[src/rtl/wfifo_burst_arbiter.sv]
// Two-channel write-FIFO drain arbiter: grants fixed-length bursts to whichever
// channel holds a full burst, issues the burst command, then streams the words.
module wfifo_burst_arbiter #(
  parameter int DW           = 32,
  parameter int BURST_LEN    = 16,
  parameter int LVL_W        = 11,
  parameter int ADDR_W       = 28,
  parameter int CH0_BASE     = 0,
  parameter int CH1_BASE     = 1 << 20,
  parameter int REGION_WORDS = 1 << 20
) (
  input  logic              clk,
  input  logic              rst_n,
  input  logic              enable,
  input  logic [DW-1:0]     ch0_data,
  input  logic              ch0_vld,
  output logic              ch0_en,
  input  logic [LVL_W-1:0]  ch0_level,
  input  logic [DW-1:0]     ch1_data,
  input  logic              ch1_vld,
  output logic              ch1_en,
  input  logic [LVL_W-1:0]  ch1_level,
  output logic              cmd_valid,
  input  logic              cmd_ready,
  output logic [ADDR_W-1:0] cmd_addr,
  output logic [7:0]        cmd_len,
  output logic              cmd_ch,
  output logic [DW-1:0]     wdata,
  output logic              wvalid,
  input  logic              wready,
  output logic              wlast,
  output logic              busy,
  output logic [1:0]        state_dbg
);

  localparam int CW = $clog2(BURST_LEN);
  localparam logic [LVL_W-1:0]  LVL_BURST  = LVL_W'(BURST_LEN);
  localparam logic [ADDR_W-1:0] ADDR_BURST = ADDR_W'(BURST_LEN);
  localparam logic [ADDR_W-1:0] ADDR_WRAP  = ADDR_W'(REGION_WORDS);
  localparam logic [ADDR_W-1:0] BASE0      = ADDR_W'(CH0_BASE);
  localparam logic [ADDR_W-1:0] BASE1      = ADDR_W'(CH1_BASE);
  localparam logic [CW-1:0]     LAST_BEAT  = CW'(BURST_LEN - 1);

  typedef enum logic [1:0] {
    IDLE = 2'd0,
    CMD  = 2'd1,
    DATA = 2'd2
  } state_t;

  state_t            state;
  logic [CW-1:0]     beat_cnt;
  logic [ADDR_W-1:0] ptr0;
  logic [ADDR_W-1:0] ptr1;
  logic              last_grant;
  logic              elig0;
  logic              elig1;
  logic              grant;
  logic              in_data;
  logic              accept;
  logic              last_beat;
  logic [ADDR_W-1:0] ptr_sum;
  logic [ADDR_W-1:0] ptr_next;

  // Levels only matter in IDLE; they are ignored in CMD/DATA by construction.
  assign elig0 = (ch0_level >= LVL_BURST);
  assign elig1 = (ch1_level >= LVL_BURST);
  // On a tie the channel not served last wins; otherwise the eligible one.
  assign grant = (elig0 && elig1) ? ~last_grant : elig1;

  // Handshakes: cmd transfers on cmd_valid & cmd_ready, a data beat transfers on
  // wvalid & wready; the producer holds its payload stable until the transfer.
  assign in_data   = (state == DATA);
  assign wdata     = cmd_ch ? ch1_data : ch0_data;
  assign wvalid    = in_data && (cmd_ch ? ch1_vld : ch0_vld);
  assign ch0_en    = in_data && !cmd_ch && wready;
  assign ch1_en    = in_data &&  cmd_ch && wready;
  assign accept    = wvalid && wready;
  assign last_beat = (beat_cnt == LAST_BEAT);
  assign wlast     = in_data && last_beat;
  assign busy      = (state != IDLE);
  assign state_dbg = state;
  assign cmd_len   = 8'(BURST_LEN - 1);

  assign ptr_sum  = (cmd_ch ? ptr1 : ptr0) + ADDR_BURST;
  assign ptr_next = (ptr_sum == ADDR_WRAP) ? '0 : ptr_sum;

  always_ff @(posedge clk or negedge rst_n) begin
    if (!rst_n) begin
      state      <= IDLE;
      cmd_valid  <= 1'b0;
      cmd_addr   <= '0;
      cmd_ch     <= 1'b0;
      beat_cnt   <= '0;
      ptr0       <= '0;
      ptr1       <= '0;
      last_grant <= 1'b1;
    end else begin
      case (state)
        IDLE: begin
          if (enable && (elig0 || elig1)) begin
            state      <= CMD;
            cmd_valid  <= 1'b1;
            cmd_ch     <= grant;
            last_grant <= grant;
            cmd_addr   <= grant ? (BASE1 + ptr1) : (BASE0 + ptr0);
          end
        end
        CMD: begin
          if (cmd_ready) begin
            state     <= DATA;
            cmd_valid <= 1'b0;
            beat_cnt  <= '0;
          end
        end
        DATA: begin
          if (accept) begin
            if (last_beat) begin
              state    <= IDLE;
              beat_cnt <= '0;
              if (cmd_ch) ptr1 <= ptr_next;
              else        ptr0 <= ptr_next;
            end else begin
              beat_cnt <= beat_cnt + 1'b1;
            end
          end
        end
        default: state <= IDLE;
      endcase
    end
  end

endmodule

[config.mk]
export PLATFORM = ihp-sg13g2
export DESIGN_NAME = wfifo_burst_arbiter
export DESIGN_NICKNAME = d
export VERILOG_FILES = /design/src/rtl/wfifo_burst_arbiter.sv
export SDC_FILE = /design/constraint.sdc
export NUM_CORES = 1
export LEC_CHECK = 0
export BUFFER_PORTS_ARGS = -buffer_cell sg13g2_buf_2
export CORE_MARGIN = 20
export CORE_UTILIZATION = 39
export DETAILED_ROUTE_END_ITERATION = 7
export GPL_ROUTABILITY_DRIVEN = 0
export GPL_TIMING_DRIVEN = 1
export PLACE_DENSITY = 0.69
export SYNTH_ARGS = -nofsm -noshare
export SYNTH_HDL_FRONTEND = slang
export SYNTH_SLANG_ARGS = --single-unit
export TNS_END_PERCENT = 5
[constraint.sdc]
create_clock -name clk -period 1.4 [get_ports clk]
set_input_delay 0.21 -clock clk [delete_from_list [all_inputs] [get_ports clk]]
set_output_delay 0.21 -clock clk [all_outputs]
set_load 0.05 [all_outputs]
======== Word-level counts from Yosys, hierarchy flattened ========
Cells that the tools add are included.
storage, ports and cells
  flip-flop bits (word level) ............. 93
  input bits .............................. 93
  logic and storage cells ................. 62
cells by class
  add/subtract/negate cells ............... 3
  magnitude comparators ................... 2
  equality and inequality tests ........... 8
  mux-type cells .......................... 18
  bitwise gates (word level) .............. 2
  reduce and logical (&&, ||, !) cells .... 21
operator list
  operator                                                                              number
  28-bit 2-to-1 mux                                                                     3
  32-bit 2-to-1 mux                                                                     1
  21-bit by 28-bit adder with 28-bit output, first input constant                       1
  28-bit by 5-bit adder with 28-bit output, second input constant                       1
  28-bit by 21-bit equality test with 1-bit output, second input constant               1
  11-bit by 5-bit greater-or-equal comparator with 1-bit output, second input constant  2
  4-bit 2-to-1 mux                                                                      3
  4-bit AND reduction                                                                   3
  1-bit logical AND                                                                     9
  2-bit 2-to-1 mux                                                                      4
  4-bit one-hot mux with 2 select lines                                                 1
  2-bit one-hot mux with 3 select lines                                                 1
  3-bit AND reduction                                                                   2
  2-bit nonzero test                                                                    3
  4-bit by 1-bit adder with 4-bit output, second input constant                         1
  4-bit equality test, second input constant                                            1
  1-bit 2-to-1 mux                                                                      4
  2-bit by 1-bit != test with 1-bit output, second input constant                       2
  2-bit != test, second input constant                                                  2
  2-bit by 1-bit equality test with 1-bit output, second input constant                 1
  2-bit equality test, second input constant                                            1
  2-bit zero test                                                                       1
  1-bit inverter                                                                        2
  1-bit one-hot mux with 2 select lines                                                 1
  other kinds (3)                                                                       3

======== Longest topological paths before layout ========
Gate-level depths: netlist of run 1.
  depth in word-level cells ............... 5
  mapped depth ............................ 9

======== Least setup slack after synthesis of run 1 ========
OpenSTA, ideal clock, no wires.
  path kind ............................... flip-flop to output port
  from .................................... register cmd_ch
  to ...................................... output wdata[10]
  arrival ................................. 1.392 ns
  required time ........................... 1.190 ns
  setup slack ............................. -0.202 ns
  cell stages (with the launch flop) ...... 7
  cells stage by stage .................... dfrbpq_1 > buf_4 > buf_4 > buf_2 > buf_2 > buf_1 > mux2_1
on the way
  longest elaborated chain between the ends .. 1
ends and longest elaborated chain
  item                    line  text
  from (decl)             27    output logic cmd_ch,
  from (signal assigned)  103   cmd_ch <= grant;
  32-bit 2-to-1 mux       73    assign wdata = cmd_ch ? ch1_data : ch0_data;
  to (decl)               28    output logic [DW-1:0] wdata,
No other way between the ends.

======== Final worst setup path of run 1 ========
  from .................................... register cmd_ch
  to ...................................... register ptr1[24]
on the way
  longest elaborated chain between the ends .. 4
  elaborated cells between the ends (all ways) .. 8
ends and longest elaborated chain
  item                                                                                          line    text
  28-bit 2-to-1 mux / 1-bit 2-to-1 mux (equally long branches)                                  84, 74
  28-bit by 5-bit adder with 28-bit output / 1-bit logical AND (equally long branches)          84, 74
  28-bit by 21-bit equality test with 1-bit output / 1-bit logical AND (equally long branches)  85, 77
  28-bit 2-to-1 mux / 4-bit AND reduction (equally long branches)                               --
  to (signal assigned)                                                                          120     if (cmd_ch) ptr1 <= ptr_next;
  to (decl)                                                                                     53      logic [ADDR_W-1:0] ptr1;
Parallel ways exist; a longest one is shown, timed or not.
A chain may end at the register's enable or synchronous reset.

==> impl_metrics.yaml, run 1 <==
status:
  outcome: "finished, violations left"
  violations: "fanout limit, setup timing"
clock_network:
  cts_tree: "done"
  max-clock-path-buffers: 2
  clock_latency_ps: 290
  path_clk_slew_ps: 30
  clockRootBuffer: "buf_8"
  cts_max_level: 4
  numCtsBuffers: 17
  cts_sinks: 93
synth:
  syn_inst: 490
  avgSynthCellArea_um2: 18.0
  synth.distinct_cells: 33
  yosysWarnings: 1
  synth_area_mm2: 0.00881
  synth_top_area_share_pct: 51.7
  ys_ff_latch: 93
  seq_area_frac_synth_pct: 51.7
  yosys-top-cells-area: "dfrbpq_1 52%, mux2_1 7.4%, xnor2_1 7.2%, o21ai_1 4.0%, a22oi_1 3.9%"
  synth_top_cell_by_area: "dfrbpq_1"
floorplan:
  die-width_um: 190
  core_area_mm2: 0.0221
  row_count: 39
  floorplan.tapcells: 0
  start_util_pct: 39.9
  die_h_um: 190
  ioPinCount: 170
  die-area_mm2: 0.0362
setup_path:
  cp_max_fo: 7
  cp-end-kind: "register"
  worstPathRequired_ps: 1570
  r2r-start: "cmd_ch$_DFFE_PN0P_"
  critPathLaunch: "cmd_ch$_DFFE_PN0P_"
  worstPathArrival_ps: 1570
  cp-start-kind: "register"
  crit_type: "reg2reg"
timing:
  worst_pin_slew_ps: 271
  hold_slack_ps: 83.0
  slew_viol_final: 0
  post-route-period-util_pct: 100
  period_minus_slack_ps: 1400
  fmax_mhz: 713
  grt_setup_unrepaired: "yes"
  setup_violations: 1
  relSlewSlack_pct: 89.2
  hold_viol: 0
  fanout_violations: 1
  setup_slack_ps: -2.80
  fin_worst_skew_ps: 3.50
finish:
  nets: 809
  final_core_util_pct: 53.4
  syn_to_final_growth_pct: 33.8
  fillCellCount: 1236
  seqCellArea_mm2: 0.00456
  diodes: 0
  drive_gt1_share_pct: 34.7
  multi_input_area_mm2: 0.00372
routing:
  wl_um: 20600
  ant_nets: 0
  post-route-drc-count: 0
  drt_iter0_markers: 165
  via_count: 4289
  wl_per_cell_um: 28.3
  vias_per_cell: 5.88
  firstDrtPassIters: 4
power_and_ir_drop:
  p_leak_nw: 726
  p_seq_share_pct: 42.7
  pwr-share-comb_pct: 28.9
  power_frac_clock_pct: 28.4
  p_sw_share_pct: 26.6
  powerDensity_mw_per_mm2: 786
  ir_drop_v: 0.0216
  power.internal_mw: 6.80
  p_switching_mw: 2.46
min_path:
  min-delay-path-class: "in2reg"
  holdCritStartpoint: "cmd_ready"
global_route:
  gr-usage-all-layers_pct: 7.66
  grt_pass1_wl_um: 31600
  grt_max_degree: 17
  grt_pass1_vias: 4479
  grt_overflow_total: 0
  antenna_found_initial: 0
placement:
  dp_slack_ps: 14.6
  io_buffers: 153
  dp_hpwl_um: 16600
job:
  maxCapViolations: 0
worst max-delay path, cell delays in order, from the launching register on:
cell      delay, ps
dfrbpq_2        220
buf_8            90
nand4_1         100
o21ai_1         100
buf_2           130
nand3_1         120
buf_2           120
nor4_2          180
nand3_1         120
xnor2_1         110
power groups by stage:
stage	Clock (mW)	Combinational [mW]	Sequential, mW
floorplan	0	1.43	4.25
global placement	0	2.44	3.98
detailed placement	0	2.49	3.99
CTS	2.67	2.60	3.95
global route	2.77	2.84	3.97
finish	2.63	2.68	3.95
synth_stat cells:
cell type / instances
buf_1: 33
nand2_1: 36
buf_2: 11
nor3_1: 7
a21o_1: 5
buf_4: 5
or3_1: 1
or2_1: 3
nor2_1: 11
a21oi_1: 4
and2_1: 8
and3_1: 4
nor4_2: 2
a22oi_1: 32
inv_1: 27
nand3_1: 21
nand3b_1: 2
tiehi: 1
tielo: 1
nand2b_1: 7
nor3_2: 1
and4_1: 5
nor2b_1: 6
o21ai_1: 39
nand4_1: 20
buf_8: 2
xnor2_1: 44
dfrbpq_1: 93
xor2_1: 10
nor4_1: 7
nor2_2: 4
nor2b_2: 2
mux2_1: 36
area by class of cell:
cell class	instances	share of cell area [%]
flip-flops and latches	93	38.7
multi-input cells	317	31.5
repair buffers	252	20.8
clock buffers	29	7.09
inverters	27	1.26
tie cells	8	0.492
clock inverters	3	0.138
metrics by stage:
step	setup TNS [ps]	power (mW)	cells	instance area, µm²
CTS	-524	9.23	722	11600
detailed placement	0	6.48	690	10700
finish	-2.80	9.26	729	11800
floorplan	-101	5.68	496	8920
global placement	0	6.42	690	10700
global route	-1170	9.58	729	11800
flip-flops by register name, indices dropped and copies added (netlist names):
register / flops
cmd_addr: 28
ptr0: 28
ptr1: 28
beat_cnt: 4
state_dbg: 2
cmd_ch: 1
cmd_valid: 1
last_grant: 1
layout by cell type (no fill, tap or decap), types with 4 or more instances in the layout:
cell type    n
a21o_1       5
a21oi_1      4
a22oi_1     32
and2_1       8
and4_1       5
buf_1       77
buf_16      16
buf_2      150
buf_4       28
buf_8       10
dfrbpq_1    90
inv_1       29
mux2_1       8
mux2_2      28
nand2_1     35
nand2b_1     6
nand3_1     21
nand4_1     20
nor2_1       8
nor2_2       7
nor2b_1      6
nor3_1       7
nor4_1       6
o21ai_1     39
tiehi        4
tielo        4
xnor2_1     44
xor2_1      10
layer usage:
metal / share of wire (%) / routed length (µm) / vias to the layer above / GRT usage (%)
Metal4: 1.6 / 323 / 2 / 0
Metal1: - / - / 2218 / -
Metal2: 58 / 12000 / 1996 / 20.4
Metal5: 0.16 / 32 / - / 0
Metal3: 40 / 8230 / 73 / 11.3
final timing paths:
| check | end | slack, ps | depth (start not counted) |
|---|---|---|---|
| worst max-delay path | ptr1[24]$_DFFE_PN0P_ | -3 | 9 |
| worst min-delay path | state_dbg[0]$_DFFE_PN0P_ | 80 | 2 |
| worst max register to register | ptr1[24]$_DFFE_PN0P_ | -3 | 9 |
| worst min register to register | ptr1[3]$_DFFE_PN0P_ | 220 | 0 |
| max in group asynchronous | ptr1[11]$_DFFE_PN0P_ | 740 | 3 |
| min in group asynchronous | ptr0[14]$_DFFE_PN0P_ | 160 | 1 |
cell families (layout without fill, tap and decap cells):
group,after synthesis,count (layout),share of synthesized area (%)
AO/OA/AOI/OAI,80,80,9.09
XOR/XNOR,54,54,8.90
buffers and inverters,78,311,6.88
flip-flops,93,93,51.7
multiplexers,36,36,7.41
other,2,8,0.165
AND/OR/NAND/NOR,147,147,15.9
repair_timing:
item	4_1_cts	5_1_grt
resized for setup	28	21
pin swaps	0	23
setup buffers	0	7
endpoints found under the setup margin	32	77
hold buffers	0	0
(Power assumes the default switching activity.)
==> inputs of run 2 (changes only) <==
--- a/config.mk
+++ b/config.mk
@@ -6,12 +6,11 @@
 export NUM_CORES = 1
 export LEC_CHECK = 0
 export BUFFER_PORTS_ARGS = -buffer_cell sg13g2_buf_2
-export CORE_MARGIN = 20
 export CORE_UTILIZATION = 39
 export DETAILED_ROUTE_END_ITERATION = 7
 export GPL_ROUTABILITY_DRIVEN = 0
 export GPL_TIMING_DRIVEN = 1
-export PLACE_DENSITY = 0.69
+export PLACE_DENSITY = 0.66
 export SYNTH_ARGS = -nofsm -noshare
 export SYNTH_HDL_FRONTEND = slang
 export SYNTH_SLANG_ARGS = --single-unit
==> impl_metrics.yaml, run 2 (same netlist as run 1, synthesis figures left out) <==
status:
  outcome: "finished, violations left"
  violations: "fanout limit, setup timing"
global_route:
  grt_pass1_wl_um: 31000
  grt_overflow_total: 0
  grt_pass1_vias: 4472
  grt_max_degree: 17
  antenna_found_initial: 0
  gr-usage-all-layers_pct: 7.95
routing:
  ant_nets: 0
  via_count: 4221
  post-route-drc-count: 0
  wl_um: 20400
  vias_per_cell: 5.85
  wl_per_cell_um: 28.3
  drt_iter0_markers: 206
  firstDrtPassIters: 4
clock_network:
  holdBufCountCts: 0
  path_clk_slew_ps: 30
  cts_max_level: 4
  cts_sinks: 93
  max-clock-path-buffers: 2
  numCtsBuffers: 17
  cts_tree: "done"
  clockRootBuffer: "buf_8"
  clock_latency_ps: 300
finish:
  top_regs: "cmd_addr (28), ptr0 (28), ptr1 (28)"
  fillCellCount: 1240
  layout_commonest_cell: "buf_2"
  drive_gt1_share_pct: 34.5
  seqCellArea_mm2: 0.00456
  instances_no_fill: 721
  final_cell_mix: "137 x buf_2, 90 x dfrbpq_1, 73 x buf_1"
  final_core_util_pct: 54.6
  syn_to_final_growth_pct: 36.8
  multi_input_area_mm2: 0.00372
  nets: 801
  diodes: 0
power_and_ir_drop:
  powerDensity_mw_per_mm2: 791
  ir_drop_v: 0.0293
  power.internal_mw: 7.03
  p_seq_share_pct: 41.5
  pwr-share-comb_pct: 30.9
  p_switching_mw: 2.50
  p_sw_share_pct: 26.2
  power_frac_clock_pct: 27.7
  finalPower_mw: 9.53
  p_leak_nw: 713
floorplan:
  ioPinCount: 170
  die_h_um: 185
  floorplan.tapcells: 0
  core_area_mm2: 0.0221
  start_util_pct: 39.9
  row_count: 39
  die-width_um: 185
  die-area_mm2: 0.0343
timing:
  fmax_mhz: 695
  setup_violations: 7
  setup_slack_ps: -38.1
  relSlewSlack_pct: 88.2
  period_minus_slack_ps: 1440
  hold_viol: 0
  fin_worst_skew_ps: 4.60
  worst_pin_slew_ps: 295
  timing.setup.tns_ps: -215
  grt_setup_unrepaired: "yes"
  post-route-period-util_pct: 103
  slew_viol_final: 0
  fanout_violations: 1
placement:
  io_buffers: 153
  dp_slack_ps: -53.4
  dp.cells: 681
  dp_hpwl_um: 16000
min_path:
  min-delay-path-class: "in2reg"
setup_path:
  crit_type: "reg2out"
  cp_max_fo: 8
  cp-end-kind: "primary output"
  worstPathRequired_ps: 1190
  cp-start-kind: "register"
  worstPathArrival_ps: 1230
job:
  maxCapViolations: 0
[run 2: layer usage]
metal	up-vias	wire length, µm	GRT usage [%]
Metal4	0	408	0
Metal3	88	8200	12.1
Metal1	2196	-	-
Metal2	1937	11800	20.7
Metal5	-	0	0
[run 2: critical path, cell delays in order (launching register included)]
cell and delay [ps]:
dfrbpq_2 210, buf_8 100, buf_1 80, buf_8 100
buf_8 80, buf_8 80, mux2_2 180, buf_8 100
[run 2: power by group through the flow]
stage | clock, mW | combinational (mW) | sequential, mW
after floorplan | 0 | 1.43 | 4.25
after global placement | 0 | 2.40 | 3.98
after detailed placement | 0 | 2.44 | 3.99
after CTS | 2.69 | 2.64 | 3.95
after global routing | 2.79 | 3.10 | 3.97
final | 2.64 | 2.94 | 3.95
[run 2: timing repair]
action / CTS / global route
setup buffers: 0 / 8
setup endpoints to repair: 38 / 84
gates resized for setup: 35 / 56
pin swaps: 0 / 22
endpoints found under the hold margin: 0 / 0
[run 2: final cells by class]
type,count,area share (%)
Clock buffer,29,6.94
Clock inverter,3,0.135
Inverter,27,1.23
Multi-Input combinational cell,317,30.9
Sequential cell,93,37.8
Tie cell,8,0.482
Timing Repair Buffer,244,22.5
[run 2: per-stage QoR]
stage,hold WS [ps],cell area [µm²]
floorplan,259,8920
global placement,211,10600
detailed placement,213,10600
CTS,69.1,11600
global route,71.6,12100
finish,79.6,12100
[run 2: final timing paths]
check	start	to	slack, ps	depth (start not counted)
max	cmd_ch$_DFFE_PN0P_	wdata[17]	-40	7
min	cmd_ready	state_dbg[0]$_DFFE_PN0P_	80	2
max reg2reg	cmd_ch$_DFFE_PN0P_	ptr1[18]$_DFFE_PN0P_	-20	9
min reg2reg	ptr1[1]$_DFFE_PN0P_	ptr1[1]$_DFFE_PN0P_	220	0
max in group asynchronous	rst_n	cmd_addr[11]$_DFFE_PN0P_	740	3
min in group asynchronous	rst_n	cmd_addr[14]$_DFFE_PN0P_	180	1
==> inputs of run 3 (changes only) <==
--- a/config.mk
+++ b/config.mk
@@ -5,12 +5,13 @@
 export SDC_FILE = /design/constraint.sdc
 export NUM_CORES = 1
 export LEC_CHECK = 0
+export ABC_AREA = 1
 export BUFFER_PORTS_ARGS = -buffer_cell sg13g2_buf_2
-export CORE_UTILIZATION = 39
+export CORE_UTILIZATION = 48
 export DETAILED_ROUTE_END_ITERATION = 7
 export GPL_ROUTABILITY_DRIVEN = 0
 export GPL_TIMING_DRIVEN = 1
-export PLACE_DENSITY = 0.66
+export PLACE_DENSITY = 0.79
 export SYNTH_ARGS = -nofsm -noshare
 export SYNTH_HDL_FRONTEND = slang
 export SYNTH_SLANG_ARGS = --single-unit
==> impl_metrics.yaml, run 3 <==
floorplan:
  ioPinCount: 170
  floorplan.tapcells: 0
  die_h_um: 173
  row_count: 36
  core_area_mm2: 0.0187
  start_util_pct: 48.9
  die-area_mm2: 0.0299
  die-width_um: 173
finish:
  top_regs: "cmd_addr (28), ptr0 (28), ptr1 (28)"
  instances_no_fill: 909
  diodes: 0
  final_cell_mix: "178 x buf_2, 143 x buf_1, 92 x dfrbpq_1"
  layout_commonest_cell: "buf_2"
  drive_gt1_share_pct: 29.9
  nets: 989
  final_core_util_pct: 66.4
  design_area_mm2: 0.0124
  syn_to_final_growth_pct: 35.9
setup_path:
  r2r_slack_ps: -680
  worst_path_max_delay_cell: "dfrbpq_2"
  crit_buf_inv: 2
  r2r-start: "cmd_ch$_DFFE_PN0P_"
  cp-start-kind: "register"
  cp-end-kind: "register"
  cp_max_fo: 7
  crit_type: "reg2reg"
  worstPathArrival_ps: 2300
  worstPathRequired_ps: 1620
  r2r.worst_path.cells: 19
  crit_family: "simple AND/OR/NAND/NOR gates"
  path_cells: "inv_4, nand2_2, nand2_2, nand3_1, nor3_2, nand4_1, buf_2, nor3_2, nand4_1, nor3_2, nand3_1, nand2_1, nand2_2, nor2_2, nand2_2, nor2_2, nand3_1, nand3_1, nand2_1"
  max_stage_delay_ps: 230
  rr_endpoint: "ptr0[20]$_DFFE_PN0P_"
status:
  outcome: "finished, violations left"
  violations: "fanout limit, setup timing"
synth:
  yosys-top-cells-area: "dfrbpq_1 50%, mux2_1 7.4%, o21ai_1 5.6%, nand2_1 5.5%, a21oi_1 4.6%"
  ys_ff_latch: 93
  avgSynthCellArea_um2: 15.8
  ys.flop_type: "dfrbpq_1"
  synth.distinct_cells: 31
  syn_inst: 577
  seq_area_frac_synth_pct: 49.9
  synth_area_mm2: 0.00913
  yosysWarnings: 1
  synth_top_cell_by_area: "dfrbpq_1"
  synth.most_common_cell: "dfrbpq_1"
  synth_top_area_share_pct: 49.9
  yosys-top-cells-count: "93 x dfrbpq_1, 69 x nand2_1, 67 x inv_1, 56 x o21ai_1, 55 x nor2_1"
timing:
  setup_slack_ps: -679
  period_minus_slack_ps: 2080
  fmax_mhz: 481
  worst_pin_slew_ps: 231
  relSlewSlack_pct: 90.8
  fin_worst_skew_ps: 7.85
  slew_viol_final: 0
  timing.setup.tns_ps: -18500
  hold_viol: 0
  post-route-period-util_pct: 148
  grt_setup_unrepaired: "yes"
  hold_slack_ps: 78.2
  setup_violations: 70
  fanout_violations: 1
clock_network:
  cts_sinks: 93
  clockRootBuffer: "buf_4"
  cts_tree: "done"
  clock_latency_ps: 340
  cts_max_level: 4
  path_clk_slew_ps: 40
  numCtsBuffers: 17
  holdBufCountCts: 0
  max-clock-path-buffers: 2
power_and_ir_drop:
  ir_drop_v: 0.00603
  finalPower_mw: 8.71
  p_leak_nw: 480
  powerDensity_mw_per_mm2: 702
min_path:
  holdCritStartpoint: "wready"
  worstHoldPathCells: 3
  min-delay-path-class: "in2reg"
  hold_path_end: "beat_cnt[3]$_DFFE_PN0P_"
global_route:
  grt_pass1_vias: 5019
  grt_overflow_total: 0
  use_metal2_pct: 23.7
  grt_util_metal4_pct: 0.361
  use_metal3_pct: 16.2
  antenna_found_initial: 0
  grt_max_degree: 17
  gr-usage-all-layers_pct: 9.85
  grt_pass1_wl_um: 34300
  grt_busiest_layer: "Metal2"
routing:
  ant_nets: 0
  wl_per_cell_um: 24.1
  firstDrtPassIters: 4
  via_count: 5111
  vias_per_cell: 5.62
  wl_um: 21900
  post-route-drc-count: 0
  drt_iter0_markers: 370
job:
  maxCapViolations: 0
placement:
  dp_hpwl_um: 17800
  io_buffers: 153
  dp.cells: 855
  post_dp_cell_area_mm2: 0.0115
  dp_slack_ps: -694
-- run 3: where the power goes --
| group | internal [mW] | switching [mW] |
|---|---|---|
| registers | 3.88 | 0.0831 |
| logic | 1.18 | 1.93 |
| clock network | 0.964 | 0.671 |
| total | 6.02 | 2.69 |
-- run 3: layout make-up --
| type | instances | area (µm²) |
|---|---|---|
| inverters | 69 | 390 |
| clock inverters | 3 | 16.3 |
| fillers | 916 | 6280 |
| repair buffers | 336 | 3070 |
| flip-flops and latches | 93 | 4560 |
| tie cells | 8 | 58.1 |
| clock buffers | 29 | 479 |
| multi-input cells | 371 | 3840 |
-- run 3: logic make-up (layout without fill, tap and decap cells) --
family	count (synthesis)	in the layout	synth area share, %
xor gates and xnor gates	18	18	2.86
muxes	37	37	7.36
other	2	8	0.159
buffers and inverters	111	437	8.97
AOI/OAI and AO/OA	133	133	13.9
DFF	93	93	49.9
and+or+nand+nor	183	183	16.8
-- run 3: worst register-to-register path, stage delays in order, from the launching register on --
cell	delay (ps)
dfrbpq_2	230
inv_4	70
nand2_2	50
nand2_2	50
nand3_1	150
nor3_2	120
nand4_1	130
buf_2	120
nor3_2	90
nand4_1	170
nor3_2	110
nand3_1	130
nand2_1	70
nand2_2	70
nor2_2	80
nand2_2	70
nor2_2	50
nand3_1	100
nand3_1	60
nand2_1	50
-- run 3: how the worst max path moves through the flow --
| stage | start | endpoint | slack (ps) | cells past startpoint |
|---|---|---|---|---|
| 2_1_floorplan | cmd_ch$_DFFE_PN0P_ | ptr0[20]$_DFFE_PN0P_ | -720 | 17 |
| 3_3_place_gp | cmd_ch$_DFFE_PN0P_ | ptr0[20]$_DFFE_PN0P_ | -490 | 17 |
| 3_5_place_dp | cmd_ch$_DFFE_PN0P_ | ptr0[20]$_DFFE_PN0P_ | -690 | 17 |
| 4_1_cts | cmd_ch$_DFFE_PN0P_ | ptr0[20]$_DFFE_PN0P_ | -600 | 17 |
| 5_1_grt | cmd_ch$_DFFE_PN0P_ | ptr1[20]$_DFFE_PN0P_ | -830 | 19 |
| 6_report | cmd_ch$_DFFE_PN0P_ | ptr0[20]$_DFFE_PN0P_ | -680 | 19 |
-- run 3: timing repair --
item,4_1_cts,5_1_grt
resized for setup,34,25
setup endpoints to repair,86,88
setup buffers,22,8
pin swaps,7,7
-- run 3: metal layers --
metal / routed length (µm) / part of all wire (%) / up-vias
Metal1: - / - / 2619
Metal5: 32 / 0.15 / -
Metal4: 932 / 4.2 / 3
Metal2: 10700 / 49 / 2335
Metal3: 10300 / 47 / 154
